[config.mk]
export PLATFORM = asap7
export DESIGN_NAME = mxu_weight_loader_flat
export DESIGN_NICKNAME = d
export VERILOG_FILES = /design/src/rtl/mxu_pkg.sv /design/src/rtl/mxu_weight_loader_if.sv /design/src/rtl/mxu_wload_timer.sv /design/src/rtl/mxu_weight_loader.sv /design/src/flat_wrapper.sv
export SDC_FILE = /design/constraint.sdc
export NUM_CORES = 1
export LEC_CHECK = 0
export BUFFER_PORTS_ARGS = -buffer_cell BUFx2_ASAP7_75t_R
export CORE_MARGIN = 0.75
export CORE_UTILIZATION = 48
export CORNER = TC
export CTS_CLUSTER_DIAMETER = 20
export CTS_CLUSTER_SIZE = 28
export DETAILED_ROUTE_END_ITERATION = 12
export PLACE_DENSITY = 0.75
export SYNTH_ARGS = -nofsm -noshare
export SYNTH_HDL_FRONTEND = slang
export SYNTH_SLANG_ARGS = --single-unit
[constraint.sdc]
# times in ps, capacitances in fF
create_clock -name clk -period 220 [get_ports clk]
set_input_delay 22 -clock clk [delete_from_list [all_inputs] [get_ports clk]]
set_output_delay 22 -clock clk [all_outputs]
set_load 0.5 [all_outputs]
[src/rtl/mxu_pkg.sv]
// Shared MXU definitions: weight-loader state encoding and the PE load-path defaults.
package mxu_pkg;
   typedef enum logic [1:0] {
      IDLE  = 2'd0,
      LOAD  = 2'd1,
      DRAIN = 2'd2
   } wl_state_e;

   localparam int MXU_PE_LOAD_LAT = 3;
   localparam int MXU_WEIGHT_W    = 8;
   localparam int MXU_IDX_W       = 8;
endpackage

[src/rtl/mxu_weight_loader_if.sv]
// Weight stream into the column-top loader: valid/ready with one weight per beat.
interface mxu_weight_loader_if #(parameter int WEIGHT_W = mxu_pkg::MXU_WEIGHT_W);
   logic                w_valid;
   logic [WEIGHT_W-1:0] w_data;
   logic                w_ready;

   modport master (output w_valid, w_data, input w_ready);
   modport slave  (input w_valid, w_data, output w_ready);
endinterface

[src/rtl/mxu_wload_timer.sv]
// Loadable down-counter that times the DRAIN phase; flags the last count and expiry.
module mxu_wload_timer #(
   parameter int CNT_W = 4
) (
   input  logic             clk,
   input  logic             rst,
   input  logic             load_i,
   input  logic [CNT_W-1:0] load_val_i,
   input  logic             en_i,
   output logic             last_o,
   output logic             expire_o
);
   logic [CNT_W-1:0] cnt_q;

   always_ff @(posedge clk or posedge rst) begin
      if (rst)                        cnt_q <= '0;
      else if (load_i)                cnt_q <= load_val_i;
      else if (en_i && cnt_q != '0)   cnt_q <= cnt_q - 1'b1;
   end

   assign last_o   = (cnt_q == CNT_W'(1));
   assign expire_o = (cnt_q == '0);
endmodule

[src/rtl/mxu_weight_loader.sv]
// Column-top weight preload sequencer: streams ROWS tagged weights into PE y=0, then waits for them to settle.
// Define MXU_WLOAD_CHECKSUM_EN to add a 16-bit running checksum of accepted weights.
module mxu_weight_loader
   import mxu_pkg::*;
#(
   parameter int ROWS     = 8,
   parameter int WEIGHT_W = MXU_WEIGHT_W,
   parameter int IDX_W    = MXU_IDX_W,
   parameter int PE_LAT   = MXU_PE_LOAD_LAT
) (
   input  logic                clk,
   input  logic                rst,
   input  logic                start,
   input  logic                abort,
   mxu_weight_loader_if.slave  w,
   output logic                load_phase,
   output logic [IDX_W-1:0]    load_weight_target_y,
   output logic [WEIGHT_W-1:0] load_weight,
   output logic                busy,
   output logic                done
`ifdef MXU_WLOAD_CHECKSUM_EN
   ,
   output logic [15:0]         checksum
`endif
);
   localparam int               DRAIN_N  = ROWS * PE_LAT;
   localparam int               CNT_W    = $clog2(DRAIN_N + 1);
   localparam logic [IDX_W-1:0] LAST_IDX = IDX_W'(ROWS - 1);

   wl_state_e           state_q;
   logic [IDX_W-1:0]    idx_q;
   logic                phase_q;
   logic [IDX_W-1:0]    tgt_q;
   logic [WEIGHT_W-1:0] wt_q;
   logic                done_q;
   logic                xfer, last_beat, drain_last, drain_exp;

   // abort wins over a same-cycle transfer, so the beat is simply not taken
   assign w.w_ready = (state_q == LOAD);
   assign xfer      = w.w_valid && w.w_ready && !abort;
   assign last_beat = xfer && (idx_q == LAST_IDX);

   mxu_wload_timer #(.CNT_W(CNT_W)) u_timer (
      .clk        (clk),
      .rst        (rst),
      .load_i     (last_beat),
      .load_val_i (CNT_W'(DRAIN_N)),
      .en_i       (state_q == DRAIN),
      .last_o     (drain_last),
      .expire_o   (drain_exp)
   );

   always_ff @(posedge clk or posedge rst) begin
      if (rst) begin
         state_q <= IDLE;
         idx_q   <= '0;
         phase_q <= 1'b0;
         tgt_q   <= '0;
         wt_q    <= '0;
         done_q  <= 1'b0;
      end else begin
         phase_q <= 1'b0;
         tgt_q   <= '0;
         wt_q    <= '0;
         done_q  <= 1'b0;
         case (state_q)
            IDLE: if (start) begin
               state_q <= LOAD;
               idx_q   <= '0;
            end
            LOAD: begin
               if (abort) state_q <= IDLE;
               else if (xfer) begin
                  phase_q <= 1'b1;
                  tgt_q   <= idx_q;
                  wt_q    <= w.w_data;
                  if (idx_q == LAST_IDX) state_q <= DRAIN;
                  else                   idx_q   <= idx_q + 1'b1;
               end
            end
            // done is raised one cycle early so it is visible on the expiry cycle
            DRAIN: begin
               if (abort || drain_exp) state_q <= IDLE;
               else if (drain_last)    done_q  <= 1'b1;
            end
            default: state_q <= IDLE;
         endcase
      end
   end

`ifdef MXU_WLOAD_CHECKSUM_EN
   logic [15:0] csum_q;

   always_ff @(posedge clk or posedge rst) begin
      if (rst)                           csum_q <= '0;
      else if (state_q == IDLE && start) csum_q <= '0;
      else if (xfer)                     csum_q <= csum_q + 16'(w.w_data);
   end

   assign checksum = csum_q;
`endif

   assign load_phase           = phase_q;
   assign load_weight_target_y = tgt_q;
   assign load_weight          = wt_q;
   assign done                 = done_q;
   assign busy                 = (state_q != IDLE);
endmodule

[src/flat_wrapper.sv]
// flat-port wrapper written by rule: the top's interface ports become plain ports
module mxu_weight_loader_flat import mxu_pkg::*;
#(
   parameter int ROWS     = 8,
   parameter int WEIGHT_W = MXU_WEIGHT_W,
   parameter int IDX_W    = MXU_IDX_W,
   parameter int PE_LAT   = MXU_PE_LOAD_LAT
)
  (clk, rst, start, abort, load_phase, load_weight_target_y, load_weight, busy, done, w_w_valid, w_w_data, w_w_ready);
  mxu_weight_loader_if #(.WEIGHT_W(WEIGHT_W)) w_i ();
  input  logic clk;
  input  logic rst;
  input  logic start;
  input  logic abort;
  output logic load_phase;
  output logic [IDX_W-1:0] load_weight_target_y;
  output logic [WEIGHT_W-1:0] load_weight;
  output logic busy;
  output logic done;
  input wire logic [$bits(w_i.w_valid)-1:0] w_w_valid;
  input wire logic [$bits(w_i.w_data)-1:0] w_w_data;
  output wire logic [$bits(w_i.w_ready)-1:0] w_w_ready;
  assign w_i.w_valid = w_w_valid;
  assign w_i.w_data = w_w_data;
  assign w_w_ready = w_i.w_ready;
  mxu_weight_loader #(.ROWS(ROWS), .WEIGHT_W(WEIGHT_W), .IDX_W(IDX_W), .PE_LAT(PE_LAT)) u_core (.clk(clk), .rst(rst), .start(start), .abort(abort), .w(w_i), .load_phase(load_phase), .load_weight_target_y(load_weight_target_y), .load_weight(load_weight), .busy(busy), .done(done));
endmodule
=== Word level (Yosys, flattened, before mapping) ===
Index checks and enable logic that the tools add are counted.

* Register bits: 33
* Input port bits: 13
* Output and inout port bits: 20

* Add/subtract/negate cells: 2
* Equality and inequality tests: 11
* Mux-type cells: 25
* Reduce and logical (&&, ||, !) cells: 14

{| class="wikitable"
|+ Operators by type and width
! operator !! count
|-
| $mux W8 || 10
|-
| $pmux W8 S2 || 1
|-
| $mux W2 || 5
|-
| $mux W5 || 2
|-
| $add A8 B1 Y8 const B || 1
|-
| $eq A8 B3 Y1 const B || 1
|-
| $ne A2 B2 Y1 const B || 4
|-
| $mux W1 || 6
|-
| $ne A3 B3 Y1 const B || 2
|-
| $pmux W2 S3 || 1
|-
| $reduce_bool A2 Y1 || 3
|-
| $eq A5 B1 Y1 const B || 1
|-
| $logic_not A5 Y1 || 1
|-
| $reduce_and A5 Y1 || 1
|-
| $reduce_bool A5 Y1 || 1
|-
| $sub A5 B1 Y5 const B || 1
|-
| $logic_and A1 B1 Y1 || 4
|-
| $reduce_and A4 Y1 || 1
|-
| $eq A2 B1 Y1 const B || 1
|-
| $eq A2 B2 Y1 const B || 1
|-
| $logic_not A2 Y1 || 1
|-
| $ne A2 B1 Y1 const B || 1
|-
| $logic_not A1 Y1 || 1
|-
| $logic_or A1 B1 Y1 || 1
|}

=== Depth between registers and ports, before layout ===
Gate-level depths: netlist of run 1.

* Depth in word-level cells: 6
* Depth in mapped cells: 6

=== Hierarchy ===
From an unflattened synthesis of run 1, not the netlist that was laid out.

* Cells, all modules: 168
* Area total of the unflattened synthesis: 25.369 µm²

{| class="wikitable"
|+ Modules (own cells, without submodules)
! module !! times used !! cells each !! area each (µm²) !! sequential area each (µm²)
|-
| mxu_weight_loader || 1 || 130 || 19.829 || 10.614
|-
| mxu_wload_timer || 1 || 38 || 5.540 || 1.895
|}

=== Least setup slack after synthesis of run 1 ===
OpenSTA, ideal clock, no wires.

* Kind: register to register
* From: reg u_core.state_q[0]
* To: reg u_core.idx_q[0]
* Library setup time: 19.8 ps
* Data arrival time: 213.5 ps
* Data required time: 200.2 ps
* Setup slack: -13.3 ps
* Cell stages (with the launch flop): 7
* Clock period less this slack: 233.3 ps
* Cell sequence: DFFASRHQNx1 -> INVx2 -> AND4x1 -> BUFx3 -> BUFx3 -> AND3x1 -> AO21x1

* Longest elaborated chain between the ends: 5

{| class="wikitable"
|+ RTL lines
! element !! RTL line !! RTL
|-
| start: declaration || mxu_weight_loader.sv:30 || <nowiki>wl_state_e state_q;</nowiki>
|-
| start signal: assignment || mxu_weight_loader.sv:55 || <nowiki>state_q <= IDLE;</nowiki>
|-
| start signal: assignment || mxu_weight_loader.sv:68 || <nowiki>state_q <= LOAD;</nowiki>
|-
| start signal: assignment || mxu_weight_loader.sv:72 || <nowiki>if (abort) state_q <= IDLE;</nowiki>
|-
| $eq A2 B1 Y1 || mxu_weight_loader.sv:39, mxu_weight_loader.sv:66 ||
|-
| $logic_and A1 B1 Y1 (2 in series) || mxu_weight_loader.sv:40 || <nowiki>assign xfer = w.w_valid && w.w_ready && !abort;</nowiki>
|-
| $ne A2 B2 Y1 (no line) || -- ||
|-
| $reduce_and A5 Y1 (no line) || -- ||
|-
| end signal: assignment || mxu_weight_loader.sv:78 || <nowiki>else idx_q <= idx_q + 1'b1;</nowiki>
|-
| end: declaration || mxu_weight_loader.sv:31 || <nowiki>logic [IDX_W-1:0] idx_q;</nowiki>
|}

Parallel ways exist; a longest one is shown, timed or not.
A chain may end at the register's enable or synchronous reset.

=== Worst setup path after layout of run 1 ===
* From: reg u_core.idx_q[2]
* To: reg u_core.idx_q[7]

* Longest elaborated chain between the ends: 5

{| class="wikitable"
|+ RTL lines
! element !! RTL line !! RTL
|-
| $add A8 B1 Y8 || mxu_weight_loader.sv:78 ||
|-
| $mux W8 || mxu_weight_loader.sv:77 || <nowiki>if (idx_q == LAST_IDX) state_q <= DRAIN;</nowiki>
|-
| $mux W8 || mxu_weight_loader.sv:73 || <nowiki>else if (xfer) begin</nowiki>
|-
| $mux W8 || mxu_weight_loader.sv:72 ||
|-
| $pmux W8 S2 || mxu_weight_loader.sv:66 || <nowiki>case (state_q)</nowiki>
|}

Parallel ways exist; a longest one is shown, timed or not. The select of a mux whose other input is x is not followed.

==> flow_summary.rst, run 1 <==
.. list-table::
   :header-rows: 1

   * - Metric
     - Value
   * - Status
     - complete, but fails checks
   * - Violations in the final reports
     - setup timing
   * - Total number of vias
     - approximately 1.8k
   * - Wire length on M4
     - 56 um
   * - Wire length of the first global-routing pass
     - 711 um
   * - Synth top cells by count
     - INVx1, DFFASRHQNx1, AND2x2
   * - Count of mapped cells out of synthesis
     - 150
   * - Estimated wirelength of the detail-placed design
     - 292 um
   * - Fin. max-slew vios
     - 0
   * - Global-route total usage across every layer
     - 8.10%
   * - Power density cells
     - approximately 12000 nW/um2
   * - Synthesized flop and latch total
     - 33
   * - Max IR drop VDD
     - 2.54 mV
   * - Largest fanout of any net on the critical path
     - 4
   * - Worst path buffer plus inverter count
     - 1
   * - Period utilization
     - 109%
   * - Cells traversed along the worst timing path
     - OR5x1, OR4x1, INVx1, AO221x2
   * - Final number of setup-violating endpoints
     - 10
   * - Wire length per cell
     - 1.45 um
   * - Vias in the first global route
     - 1646
   * - RR Startpoint
     - u_core.idx_q[2]
   * - Ant diodes
     - 0
   * - Asr flop ratio synth
     - 100%
   * - Required time worst endpoint
     - approximately 260 ps
   * - Leakage Power
     - around 28 nW
   * - Height of the die
     - about 8.4 um
   * - Cell types with the largest area share after synthesis
     - DFFASRHQNx1, AND2x2, INVx1, AO211x2, AND3x1
   * - Area growth from synthesis to layout
     - 49.6%
   * - Number of cells on the worst reg-to-reg path
     - 4
   * - Overflow left after global routing
     - 0
   * - Fraction of final layout cells sized beyond drive strength 1
     - between 40% and 50%
   * - Summed instance area of the synthesized netlist
     - approximately 23 um2
   * - Final hold slack
     - 1.15 ps
   * - CTS Root Cell
     - BUFx2
   * - Maximum buffer depth of the clock tree
     - 2
   * - Kind of critical path
     - register to register
   * - First-pass DRT Iterations
     - 3
   * - PortBufs
     - 32
   * - TritonCTS clock tree
     - built
   * - Endpoint of the worst register-to-register path
     - u_core.idx_q[7]
   * - Cell family with the largest share of critical-path delay
     - simple AND/OR/NAND/NOR gates
   * - Wire length on M3
     - 231 um
   * - Type of the most critical hold path
     - input pin to asynchronous set/reset pin
   * - Core region area
     - 46.3 um2
   * - Overall routed net length
     - roughly 460 um
   * - Period minus WS final
     - 239 ps
   * - CTS clock-pin slew for the worst setup and hold paths
     - between 30 and 40 ps
   * - Primary FF master, synth
     - DFFASRHQNx1
   * - Setup Skew
     - 5.32 ps
   * - Final ANT Viol Nets
     - 0
   * - Number of different library cells in the post-synthesis netlist
     - 27
   * - Die boundary width
     - 8.37 um
   * - Final nets
     - 282
   * - Initial cell density of the core
     - 48.9%
   * - Actual slew at the worst max-slew pin
     - 97.9 ps
   * - Top layer in use
     - M5
   * - Data arrival time at the worst-slack endpoint
     - 275 ps
   * - DRT iter0 DRCs
     - 34
   * - Total number of yosys warnings
     - 1
   * - Headroom to the max-slew limit
     - 69.4%
   * - Most frequently used cell type in the post-synthesis netlist
     - INVx1
   * - H-tree level count
     - 2
   * - Worst setup slack for register-to-register paths
     - -19 ps
   * - Slowest stage delay, CP
     - 78 ps
   * - Fin. Hold Viols
     - 0
   * - Post-layout util
     - 73.2%
   * - Number of I/O pins
     - 33
   * - Largest net degree at the start of global routing
     - 34
   * - Average size of a mapped cell
     - 0.151 um2
   * - Highest-delay cell along the critical path
     - DFFASRHQNx1
   * - DRT M2 WL
     - 163 um
   * - Setup crit start kind
     - register
   * - DR DRC count
     - 0
   * - Synth area leader
     - DFFASRHQNx1
   * - Final estimated routing congestion in global placement
     - slightly below 0.5
   * - Via density
     - 5.66
   * - Setup WS post-layout
     - -18.7 ps
   * - CP endpoint kind
     - register
   * - Reported max-cap violation count
     - 0
   * - Proportion of netlist area held by the largest area contributor
     - a little under three fifths
   * - Clock sink count
     - 33
   * - RSZ-0062 raised after global routing
     - true
   * - Die Outline Area
     - 70.1 um2
   * - Sequential area share after synthesis
     - a little under three fifths
   * - Clock latency of the later-clocked register in the worst-skew pair
     - approximately 51 ps
   * - FMAX
     - 4190 MHz
   * - Inserted Clock Buffers
     - 5
   * - Number of cell rows
     - 25
flip-flops by register name, summed over array words and instances, names as in the netlist:
name / flops
u_core.state_q: 2
u_core.load_phase: 1
u_core.load_weight_target_y: 8
u_core.u_timer.cnt_q: 5
u_core.idx_q: 8
u_core.done: 1
u_core.load_weight: 8
cell families after synthesis:
kind of cell / share of synthesized area (%)
XOR/XNOR: 0.708
AO/OA/AOI/OAI: 11.5
AND/OR/NAND/NOR: 24.5
buffers and inverters: 7.92
other: 0.193
flip-flops: 55.2
cells in the final DEF, fill, tap and decap left out, types with 2 or more instances in the layout:
| master | count |
|---|---|
| NAND2x1 | 5 |
| BUFx2 | 52 |
| OR4x1 | 2 |
| OA211x2 | 3 |
| AND4x1 | 5 |
| AO21x1 | 3 |
| BUFx6f | 4 |
| AO211x2 | 4 |
| OAI21x1 | 2 |
| NOR2x1 | 3 |
| AND5x2 | 3 |
| AND2x2 | 20 |
| OR5x1 | 2 |
| TIEHIx1 | 33 |
| DFFASRHQNx1 | 33 |
| AO221x2 | 3 |
| AND2x4 | 3 |
| OR3x1 | 3 |
| BUFx3 | 29 |
| BUFx4f | 2 |
| INVx1 | 34 |
| BUFx8 | 2 |
| AND3x1 | 8 |
| NAND2x2 | 3 |
worst max path at each step:
stage                    start              end  slack [ps]  cells after the start
5_1_grt        u_core.idx_q[2]  u_core.idx_q[7]         -23                      4
3_3_place_gp   u_core.idx_q[2]  u_core.idx_q[7]          -8                      4
6_report       u_core.idx_q[2]  u_core.idx_q[7]         -19                      4
3_5_place_dp   u_core.idx_q[4]  u_core.idx_q[4]         -10                      4
4_1_cts        u_core.idx_q[0]  u_core.idx_q[6]         -13                      4
2_1_floorplan  u_core.idx_q[0]  u_core.idx_q[7]         -10                      4
cell type report:
cell class	count	area, um2
tie cells	33	1.44
fillers	216	12.4
multi-input cells	79	9.23
well taps	50	1.46
clock buffers	8	0.919
inverters	35	1.55
flip-flops and latches	33	12.5
repair buffers	82	6.78
tightest hold or removal path, delay by kind of cell:
kind	cells	cell delay [ps]
buffers and inverters	3	68
power by group:
group / total [mW] / internal (mW) / switching, mW
clock: 0.132 / 0.0723 / 0.0595
sequential: 0.145 / 0.132 / 0.0127
combinational: 0.128 / 0.0688 / 0.0593
total: 0.405 / 0.273 / 0.132
metrics by stage:
| step | worst slack [ps] | cell area, um2 | power (mW) | instances | TNS [ps] |
|---|---|---|---|---|---|
| final | -18.7 | 33.9 | 0.405 | 320 | -89.8 |
| after global routing | -23.2 | 33.9 | 0.418 | 320 | -146 |
| after CTS | -13.1 | 32.3 | 0.389 | 304 | -49.1 |
| after detailed placement | -9.57 | 30.0 | 0.248 | 282 | -48.4 |
| after global placement | -7.56 | 30.0 | 0.247 | 282 | -36.1 |
| after floorplan | -10.4 | 24.7 | 0.211 | 182 | -72.5 |
metal layers:
metal | global-route usage [%] | up-vias
M1 | - | 692
M2 | 17.7 | 976
M3 | 16.3 | 125
M4 | 3.33 | 17
M5 | 2.29 | 0
M6 | 0 | 0
M7 | 0 | -
timing repair:
action	CTS	global route
hold buffers	9	6
pin swaps	5	12
setup buffers	4	9
setup endpoints to repair	10	20
gates resized for setup	4	9
hold endpoints to repair	9	6
gates cloned	1	1
Power figures use the tool's default switching activity.
==> run 2, diff against run 1 <==
--- a/config.mk
+++ b/config.mk
@@ -10,9 +10,11 @@
 export CORE_UTILIZATION = 48
 export CORNER = TC
 export CTS_CLUSTER_DIAMETER = 20
-export CTS_CLUSTER_SIZE = 28
+export CTS_CLUSTER_SIZE = 16
 export DETAILED_ROUTE_END_ITERATION = 12
 export PLACE_DENSITY = 0.75
 export SYNTH_ARGS = -nofsm -noshare
 export SYNTH_HDL_FRONTEND = slang
+export SYNTH_HIERARCHICAL = 1
+export SYNTH_MINIMUM_KEEP_SIZE = 0
 export SYNTH_SLANG_ARGS = --single-unit
==> run 2 against run 1 <==
The flow still finishes with violations (setup timing). Register-to-register slack worse by 3 ps. Wire length down 2.6%. Clock skew up 0.31 ps. Via count up 2.7%. Global-route usage down 0.22 points. Combinational power down 3%. Power down 7.0%. Utilization down 3.4 points. Worst setup slack worse by 3.4 ps. Synthesized area up 12%. Hold slack better by 2.9 ps.
==> flow_summary.rst, run 2 <==
.. list-table::
   :header-rows: 1

   * - Metric
     - Value
   * - Core region area
     - 50.8 um2 (+9.7%)
   * - Clock network fraction of design power
     - 28.7% (-3.9 points)
   * - Fin. Hold Viols
     - 0 (unchanged)
   * - Count of non-filler cells in the finished layout
     - 342 (+6.9%)
   * - Asr flop ratio synth
     - 100% (unchanged)
   * - RSZ-0062 raised after global routing
     - true
   * - Average size of a mapped cell
     - 0.151 um2 (about the same)
   * - Synth area leader
     - DFFASRHQNx1
   * - Max IR drop VDD
     - 2.56 mV (+0.77%)
   * - CP endpoint kind
     - register
   * - Number of cells in the design after placement
     - 309 (+9.6%)
   * - DR DRC count
     - 0 (unchanged)
   * - Endpoint of the worst register-to-register path
     - u_core/idx_q[6]
   * - Synth top cells by count
     - INVx1, DFFASRHQNx1, AND2x2
   * - Setup Skew
     - 5.63 ps (+0.314 ps)
   * - CTS clock-pin slew for the worst setup and hold paths
     - 33 ps (+2 ps)
   * - Cell types with the largest area share after synthesis
     - DFFASRHQNx1, INVx1, AND2x4, AND2x2, AND3x1
   * - Worst path buffer plus inverter count
     - 3 (+2)
   * - Overflow left after global routing
     - 0 (unchanged)
   * - Sequential share of power
     - 38.3% (+2.5 points)
   * - Setup crit start kind
     - register
   * - Wire length on M4
     - 34 um (-39%)
   * - Fin. max-slew vios
     - 0 (unchanged)
   * - DRT M2 WL
     - 172 um (+5.5%)
   * - Initial cell density of the core
     - 49.9% (+1.0 points)
   * - Cells traversed along the worst timing path
     - INVx2, OR4x2, INVx4, BUFx6f, AND5x2, AO211x2
   * - Period minus WS final
     - 242 ps (+3.38 ps)
   * - Slowest stage delay, CP
     - 68 ps (-10 ps)
   * - PortBufs
     - 32 (unchanged)
   * - Fraction of final layout cells sized beyond drive strength 1
     - 48.3% (-1.4 points)
   * - Via density
     - 5.44 (-3.9%)
   * - Most common library cell in the layout ignoring fill and taps
     - BUFx2
   * - Die boundary width
     - 8.77 um (+4.8%)
   * - Type of the most critical hold path
     - input pin to register
   * - Highest-delay cell along the critical path
     - DFFASRHQNx1
   * - Number of cell rows
     - 26 (+4.0%)
   * - Violations in the final reports
     - setup timing
   * - Status
     - complete, but fails checks
   * - Switch Pwr
     - 0.134 mW (+2.0%)
   * - H-tree level count
     - 2 (unchanged)
   * - Inserted Clock Buffers
     - 5 (unchanged)
   * - Wire length per cell
     - 1.32 um (-8.9%)
   * - Required time worst endpoint
     - 255 ps (about the same)
   * - Most used cells in the layout excluding fill and tap cells
     - BUFx2, INVx1, TIEHIx1, DFFASRHQNx1, BUFx3
   * - Primary FF master, synth
     - DFFASRHQNx1
   * - Final ANT Viol Nets
     - 0 (unchanged)
   * - Period utilization
     - 110% (+1.5 points)
   * - Internal
     - 0.242 mW (-11%)
   * - Cell family with the largest share of critical-path delay
     - simple AND/OR/NAND/NOR gates
   * - Area growth from synthesis to layout
     - 39.7%
   * - Data arrival time at the worst-slack endpoint
     - 277 ps (+2 ps)
   * - Number of gates on the worst path with buffers counted
     - 6 (+2)
   * - TritonCTS clock tree
     - built
   * - Net switching share of the total power
     - 35.6% (+3.1 points)
   * - Summed instance area of the synthesized netlist
     - 25.4 um2 (+12%)
   * - Maximum buffer depth of the clock tree
     - 2 (unchanged)
   * - Number of cells on the worst reg-to-reg path
     - 6 (+2)
   * - Kind of critical path
     - register to register
   * - Ant diodes
     - 0 (unchanged)
   * - Power density cells
     - 10600 nW/um2 (-11%)
   * - CP endpoint
     - u_core/idx_q[6]
   * - Headroom to the max-slew limit
     - 77.5% (+8.1 points)
   * - Final nets
     - 302 (+7.1%)
   * - Clock latency of the later-clocked register in the worst-skew pair
     - 53 ps (about the same)
   * - Proportion of netlist area held by the largest area contributor
     - 49.3% (-5.9 points)
   * - Final estimated routing congestion in global placement
     - 0.501 (+1.6%)
   * - Largest fanout of any net on the critical path
     - 8 (+4)
   * - Number of I/O pins
     - 33 (unchanged)
   * - Synthesized flop and latch total
     - 33 (unchanged)
   * - Total number of vias
     - 1859 (+2.7%)
   * - Estimated wirelength of the detail-placed design
     - 338 um (+15%)
   * - DRT iter0 DRCs
     - 12 (-65%)
   * - RR Startpoint
     - u_core/state_q[1]
   * - Worst setup slack for register-to-register paths
     - -22 ps (-3 ps)
   * - Height of the die
     - 8.77 um (+4.8%)
   * - Share of total power in combinational logic
     - 33.0% (+1.3 points)
   * - Clock sink count
     - 33 (unchanged)
   * - Total number of yosys warnings
     - 34 (+33)
   * - Wire length of the first global-routing pass
     - 767 um (+7.9%)
   * - Final number of setup-violating endpoints
     - 27 (+17)
   * - Crit. Startpoint
     - u_core/state_q[1]
   * - CTS Root Cell
     - BUFx2
   * - Global-route total usage across every layer
     - 7.87% (-0.22 points)
   * - First-pass DRT Iterations
     - 3 (unchanged)
   * - Overall routed net length
     - 452 um (-2.6%)
   * - Setup WS post-layout
     - -22.1 ps (-3.38 ps)
   * - Leakage Power
     - 29.8 nW (+5.3%)
   * - Count of mapped cells out of synthesis
     - 168 (+12%)
   * - Actual slew at the worst max-slew pin
     - 72.1 ps (-25.8 ps)
   * - FMAX
     - 4130 MHz (-1.4%)
   * - Post-layout util
     - 69.7% (-3.4 points)
   * - Sequential area share after synthesis
     - 49.3% (-5.9 points)
   * - Largest net degree at the start of global routing
     - 23 (-32%)
   * - Most frequently used cell type in the post-synthesis netlist
     - INVx1
   * - Reported max-cap violation count
     - 0 (unchanged)
   * - Number of different library cells in the post-synthesis netlist
     - 34 (+26%)
   * - Vias in the first global route
     - 1835 (+11%)
   * - Wire length on M3
     - 232 um (+0.43%)
   * - Die Outline Area
     - 76.9 um2 (+9.8%)
==> run 2: cell types whose count changed after synthesis, sizes merged, moves of 3 or more <==
cell	previous run	this run
INV	35	41
NAND2	7	2
AND3	8	11
AOI211	0	3
OA21	1	4
==> run 2: power by group through the flow <==
stage | logic (mW) | clock network (mW) | registers, mW
after CTS | 0.117 | 0.110 | 0.144
after detailed placement | 0.108 | 0 | 0.148
final | 0.124 | 0.108 | 0.144
after floorplan | 0.0707 | 0 | 0.153
after global placement | 0.108 | 0 | 0.148
after global routing | 0.131 | 0.115 | 0.145
==> run 2: per-layer routing <==
layer,share of wire [%],GRT usage [%],vias to the layer above
M7,0,0,-
M6,0,0,0
M5,2.9,2.82,0
M4,7.5,2.84,18
M3,51,16.6,78
M2,38,16.1,1015
M1,-,-,748
==> run 2: worst min path at each step <==
stage,to,from,slack (ps),depth (start not counted)
after floorplan,u_core/u_timer/cnt_q[0],rst,12,1
after global placement,u_core/u_timer/cnt_q[0],rst,34,2
after detailed placement,u_core/u_timer/cnt_q[0],rst,33,2
after CTS,u_core/state_q[0],start,3,3
after global routing,u_core/state_q[0],start,2,3
final,u_core/state_q[0],start,4,3
==> run 2: repair_timing <==
action | CTS | global route
gates resized for setup | 5 | 2
hold buffers | 19 | 0
pin swaps | 6 | 1
cloned | 0 | 0
endpoints found under the hold margin | 21 | 0
endpoints found under the setup margin | 23 | 29
setup buffers | 1 | 5
==> run 2: tightest hold or removal path: cells and delay by family <==
family	cells	cell delay [ps]
buf+inv	1	15
simple gates	1	18
compound gates	1	22
==> run 2: kinds of logic after synthesis <==
| family | synth area share, % |
|---|---|
| other | 0.517 |
| AND/OR/NAND/NOR | 26.1 |
| flip-flops | 49.3 |
| buffers and inverters | 10.7 |
| AO/OA/AOI/OAI | 13.3 |
==> run 2: per-stage QoR <==
| step | hold slack [ps] | cell area (um2) | setup WS, ps | power [mW] | setup TNS [ps] |
|---|---|---|---|---|---|
| after detailed placement | 33.1 | 32.5 | -11.7 | 0.257 | -76.8 |
| after global placement | 33.6 | 32.5 | -12.6 | 0.255 | -66.2 |
| final | 4.08 | 35.4 | -22.1 | 0.377 | -250 |
| after CTS | 3.21 | 34.9 | -20.1 | 0.371 | -179 |
| after floorplan | 11.5 | 27.0 | -54.6 | 0.224 | -431 |
| after global routing | 1.98 | 35.4 | -27.2 | 0.391 | -413 |
==> run 2: layout make-up <==
type | count | area (um2)
Tie cell | 38 | 1.66
Clock buffer | 6 | 0.569
Sequential cell | 33 | 12.5
Inverter | 41 | 1.92
Tap cell | 52 | 1.52
Multi-Input combinational cell | 86 | 10.1
Clock inverter | 2 | 0.146
Timing Repair Buffer | 84 | 6.97
Fill cell | 299 | 15.4
==> run 3, diff against run 2 <==
--- a/config.mk
+++ b/config.mk
@@ -5,14 +5,14 @@
 export SDC_FILE = /design/constraint.sdc
 export NUM_CORES = 1
 export LEC_CHECK = 0
-export BUFFER_PORTS_ARGS = -buffer_cell BUFx2_ASAP7_75t_R
 export CORE_MARGIN = 0.75
 export CORE_UTILIZATION = 48
 export CORNER = TC
 export CTS_CLUSTER_DIAMETER = 20
 export CTS_CLUSTER_SIZE = 16
 export DETAILED_ROUTE_END_ITERATION = 12
-export PLACE_DENSITY = 0.75
+export DONT_BUFFER_PORTS = 1
+export PLACE_DENSITY = 0.69
 export SYNTH_ARGS = -nofsm -noshare
 export SYNTH_HDL_FRONTEND = slang
 export SYNTH_HIERARCHICAL = 1
==> run 3 against run 2 <==
The flow still finishes with violations (setup timing). Global-route usage fell by 0.21 points. Register-to-register slack is essentially flat. Combinational power down 7%. Non-clock buffer count is 25 lower. First-iteration DRC count rose to 5.1 times the previous value. Utilization fell by 3.8 points. Final cell count shrank 7.3%. Critical path type unchanged. Critical endpoint is now u_core/u_timer/cnt_q[2].
==> flow_summary.rst, run 3 (same netlist as run 2, synthesis figures left out) <==
.. list-table::
   :header-rows: 1

   * - Metric
     - Value
   * - First-pass DRT Iterations
     - 4 (+1)
   * - RSZ-0062 raised after global routing
     - true
   * - Leakage Power
     - 27.0 nW (-9.5%)
   * - Cell family with the largest share of critical-path delay
     - simple AND/OR/NAND/NOR gates
   * - Core region area
     - 50.8 um2 (unchanged)
   * - Wire length per cell
     - 1.43 um (+8.1%)
   * - Most used cells in the layout excluding fill and tap cells
     - BUFx2, INVx1, TIEHIx1, DFFASRHQNx1, BUFx3
   * - Pre-CTS WS
     - -23.4 ps (-11.7 ps)
   * - Overflow left after global routing
     - 0 (unchanged)
   * - Final estimated routing congestion in global placement
     - 0.528 (+5.4%)
   * - DR DRC count
     - 0 (unchanged)
   * - Clock sink count
     - 33 (unchanged)
   * - Kind of critical path
     - register to register
   * - Height of the die
     - 8.77 um (unchanged)
   * - Setup crit start kind
     - register
   * - Worst path buffer plus inverter count
     - 1 (-2)
   * - Initial cell density of the core
     - 49.9% (unchanged)
   * - Largest fanout of any net on the critical path
     - 7 (-1)
   * - Fin. max-slew vios
     - 0 (unchanged)
   * - Inserted Clock Buffers
     - 5 (unchanged)
   * - Max IR drop VDD
     - 2.15 mV (-16%)
   * - Maximum buffer depth of the clock tree
     - 2 (unchanged)
   * - Die Outline Area
     - 76.9 um2 (unchanged)
   * - Placement-stage cell area
     - 29.7 um2 (-8.6%)
   * - Headroom to the max-slew limit
     - 73.2% (-4.3 points)
   * - H-tree level count
     - 2 (unchanged)
   * - CTS Root Cell
     - BUFx2
   * - Cells traversed along the worst timing path
     - NOR3x1, AND2x2, AND2x4, INVx5, AND4x1, AO221x2
   * - Final number of setup-violating endpoints
     - 26 (-3.7%)
   * - Total number of vias
     - 1793 (-3.6%)
   * - Ant diodes
     - 0 (unchanged)
   * - Wire length of the first global-routing pass
     - 754 um (-1.7%)
   * - Post-route cell area
     - 33.5 um2 (-5.4%)
   * - Die boundary width
     - 8.77 um (unchanged)
   * - Wire length on M3
     - 238 um (+2.6%)
   * - Number of cell rows
     - 26 (unchanged)
   * - Final total power
     - 0.361 mW (-4.1%)
   * - Switch Pwr
     - 0.128 mW (-4.7%)
   * - Setup Skew
     - 5.03 ps (-0.601 ps)
   * - Wire length on M4
     - 43 um (+26%)
   * - Area growth from synthesis to layout
     - 32.1%
   * - Power density cells
     - 10800 nW/um2 (+1.4%)
   * - CP endpoint kind
     - register
   * - Actual slew at the worst max-slew pin
     - 85.8 ps (+13.7 ps)
   * - Sequential share of power
     - 39.6% (+1.3 points)
   * - Via density
     - 5.66 (+4.1%)
   * - Top layer in use
     - M5
   * - Worst setup slack for register-to-register paths
     - -22 ps (about the same)
   * - Status
     - complete, but fails checks
   * - Fin. Hold Viols
     - 0 (unchanged)
   * - Reported max-cap violation count
     - 0 (unchanged)
   * - DRT M2 WL
     - 158 um (-8.1%)
   * - Final nets
     - 277 (-8.3%)
   * - PortBufs
     - 0 (-100%)
   * - Clock network fraction of design power
     - 28.4% (-0.3 points)
   * - Highest-delay cell along the critical path
     - DFFASRHQNx1
   * - Clock latency of the later-clocked register in the worst-skew pair
     - 51 ps (-2 ps)
   * - Vias in the first global route
     - 1716 (-6.5%)
   * - Estimated wirelength of the detail-placed design
     - 323 um (-4.2%)
   * - Fraction of final layout cells sized beyond drive strength 1
     - 43.8% (-4.5 points)
   * - Share of total power in combinational logic
     - 31.9% (-1.1 points)
   * - Number of I/O pins
     - 33 (unchanged)
   * - Overall routed net length
     - 453 um (+0.22%)
   * - CTS clock-pin slew for the worst setup and hold paths
     - 31 ps (-2 ps)
   * - Final hold slack
     - 2.92 ps (-1.17 ps)
   * - Net switching share of the total power
     - 35.4% (-0.23 points)
   * - Number of cells on the worst reg-to-reg path
     - 6 (unchanged)
   * - Slowest stage delay, CP
     - 72 ps (+5 ps)
   * - Required time worst endpoint
     - 254 ps (about the same)
   * - Setup WS post-layout
     - -22.3 ps (-0.154 ps)
   * - TritonCTS clock tree
     - built
   * - Global-route total usage across every layer
     - 7.66% (-0.21 points)
   * - Internal
     - 0.233 mW (-3.8%)
   * - Most common library cell in the layout ignoring fill and taps
     - BUFx2
   * - FMAX
     - 4130 MHz (about the same)
   * - Number of gates on the worst path with buffers counted
     - 6 (unchanged)
   * - Period utilization
     - 110% (about the same)
   * - Setup TNS Final
     - -186 ps (+64.2 ps)
   * - Period minus WS final
     - 242 ps (+0.154 ps)
   * - Type of the most critical hold path
     - input pin to register
   * - Hold-critical path depth
     - 3 (unchanged)
   * - Final ANT Viol Nets
     - 0 (unchanged)
   * - Largest net degree at the start of global routing
     - 29 (+26%)
   * - Violations in the final reports
     - setup timing
   * - DRT iter0 DRCs
     - 61 (+49)
   * - Data arrival time at the worst-slack endpoint
     - 276 ps (about the same)
[run 3: cell count changes in the layout (fill, tap and decap cells not counted)]
cell	delta
BUFx10	-1
BUFx12f	+1
BUFx2	-18
BUFx3	-4
BUFx6f	-3
BUFx8	+1
INVx1	-1
INVx2	+2
INVx3	-2
INVx4	-1
INVx5	+1
[run 3: final cells by class]
class	count	area [um2]
fillers	263	17.3
flip-flops and latches	33	12.5
multi-input cells	86	10.1
repair buffers	59	5.06
inverters	41	1.94
tie cells	38	1.66
well taps	52	1.52
clock buffers	7	0.612
clock inverters	1	0.0729
[run 3: per-stage QoR]
| step | utilization, % | cells |
|---|---|---|
| after floorplan | - | 203 |
| after global placement | 58.5 | 273 |
| after detailed placement | 58.5 | 273 |
| after CTS | 64.4 | 308 |
| after global routing | 66.0 | 317 |
| final | 66.0 | 317 |
[run 3: worst paths after layout]
kind                                   startpoint                             end
worst max-delay path              u_core/idx_q[2]         u_core/u_timer/cnt_q[2]
min in group asynchronous                     rst                 u_core/idx_q[3]
worst min-delay path                        abort               u_core/state_q[1]
worst max register to register    u_core/idx_q[2]         u_core/u_timer/cnt_q[2]
max in group asynchronous                     rst  u_core/load_weight_target_y[2]
worst min register to register  u_core/state_q[1]               u_core/state_q[0]
[run 3: power by group through the flow]
stage               combinational (mW)  clock [mW]  sequential (mW)
floorplan                       0.0707           0            0.153
CTS                              0.110       0.104            0.143
global placement                0.0981           0            0.147
global route                     0.121       0.110            0.144
detailed placement               0.100           0            0.148
finish                           0.115       0.103            0.143
[run 3: repair_timing]
| action | 4_1_cts | 5_1_grt |
|---|---|---|
| pin swaps | 12 | 3 |
| endpoints found under the setup margin | 29 | 31 |
| resized for setup | 5 | 4 |
| endpoints found under the hold margin | 44 | 8 |
| hold buffers | 23 | 8 |
| cloned | 0 | 0 |
| setup buffers | 4 | 1 |
[run 3: metal layers]
layer | track usage, % | vias to the layer above
M5 | 2.09 | 0
M3 | 16.4 | 96
M7 | 0 | -
M1 | - | 698
M6 | 0 | 0
M4 | 3.17 | 18
M2 | 15.5 | 981
[run 3: worst register-to-register path, delay by kind of cell (launching register included)]
family / cells / stage delay, ps
AOI/OAI and AO/OA: 1 / 29
buffers and inverters: 1 / 13
DFF: 1 / 72
and+or+nand+nor: 4 / 112
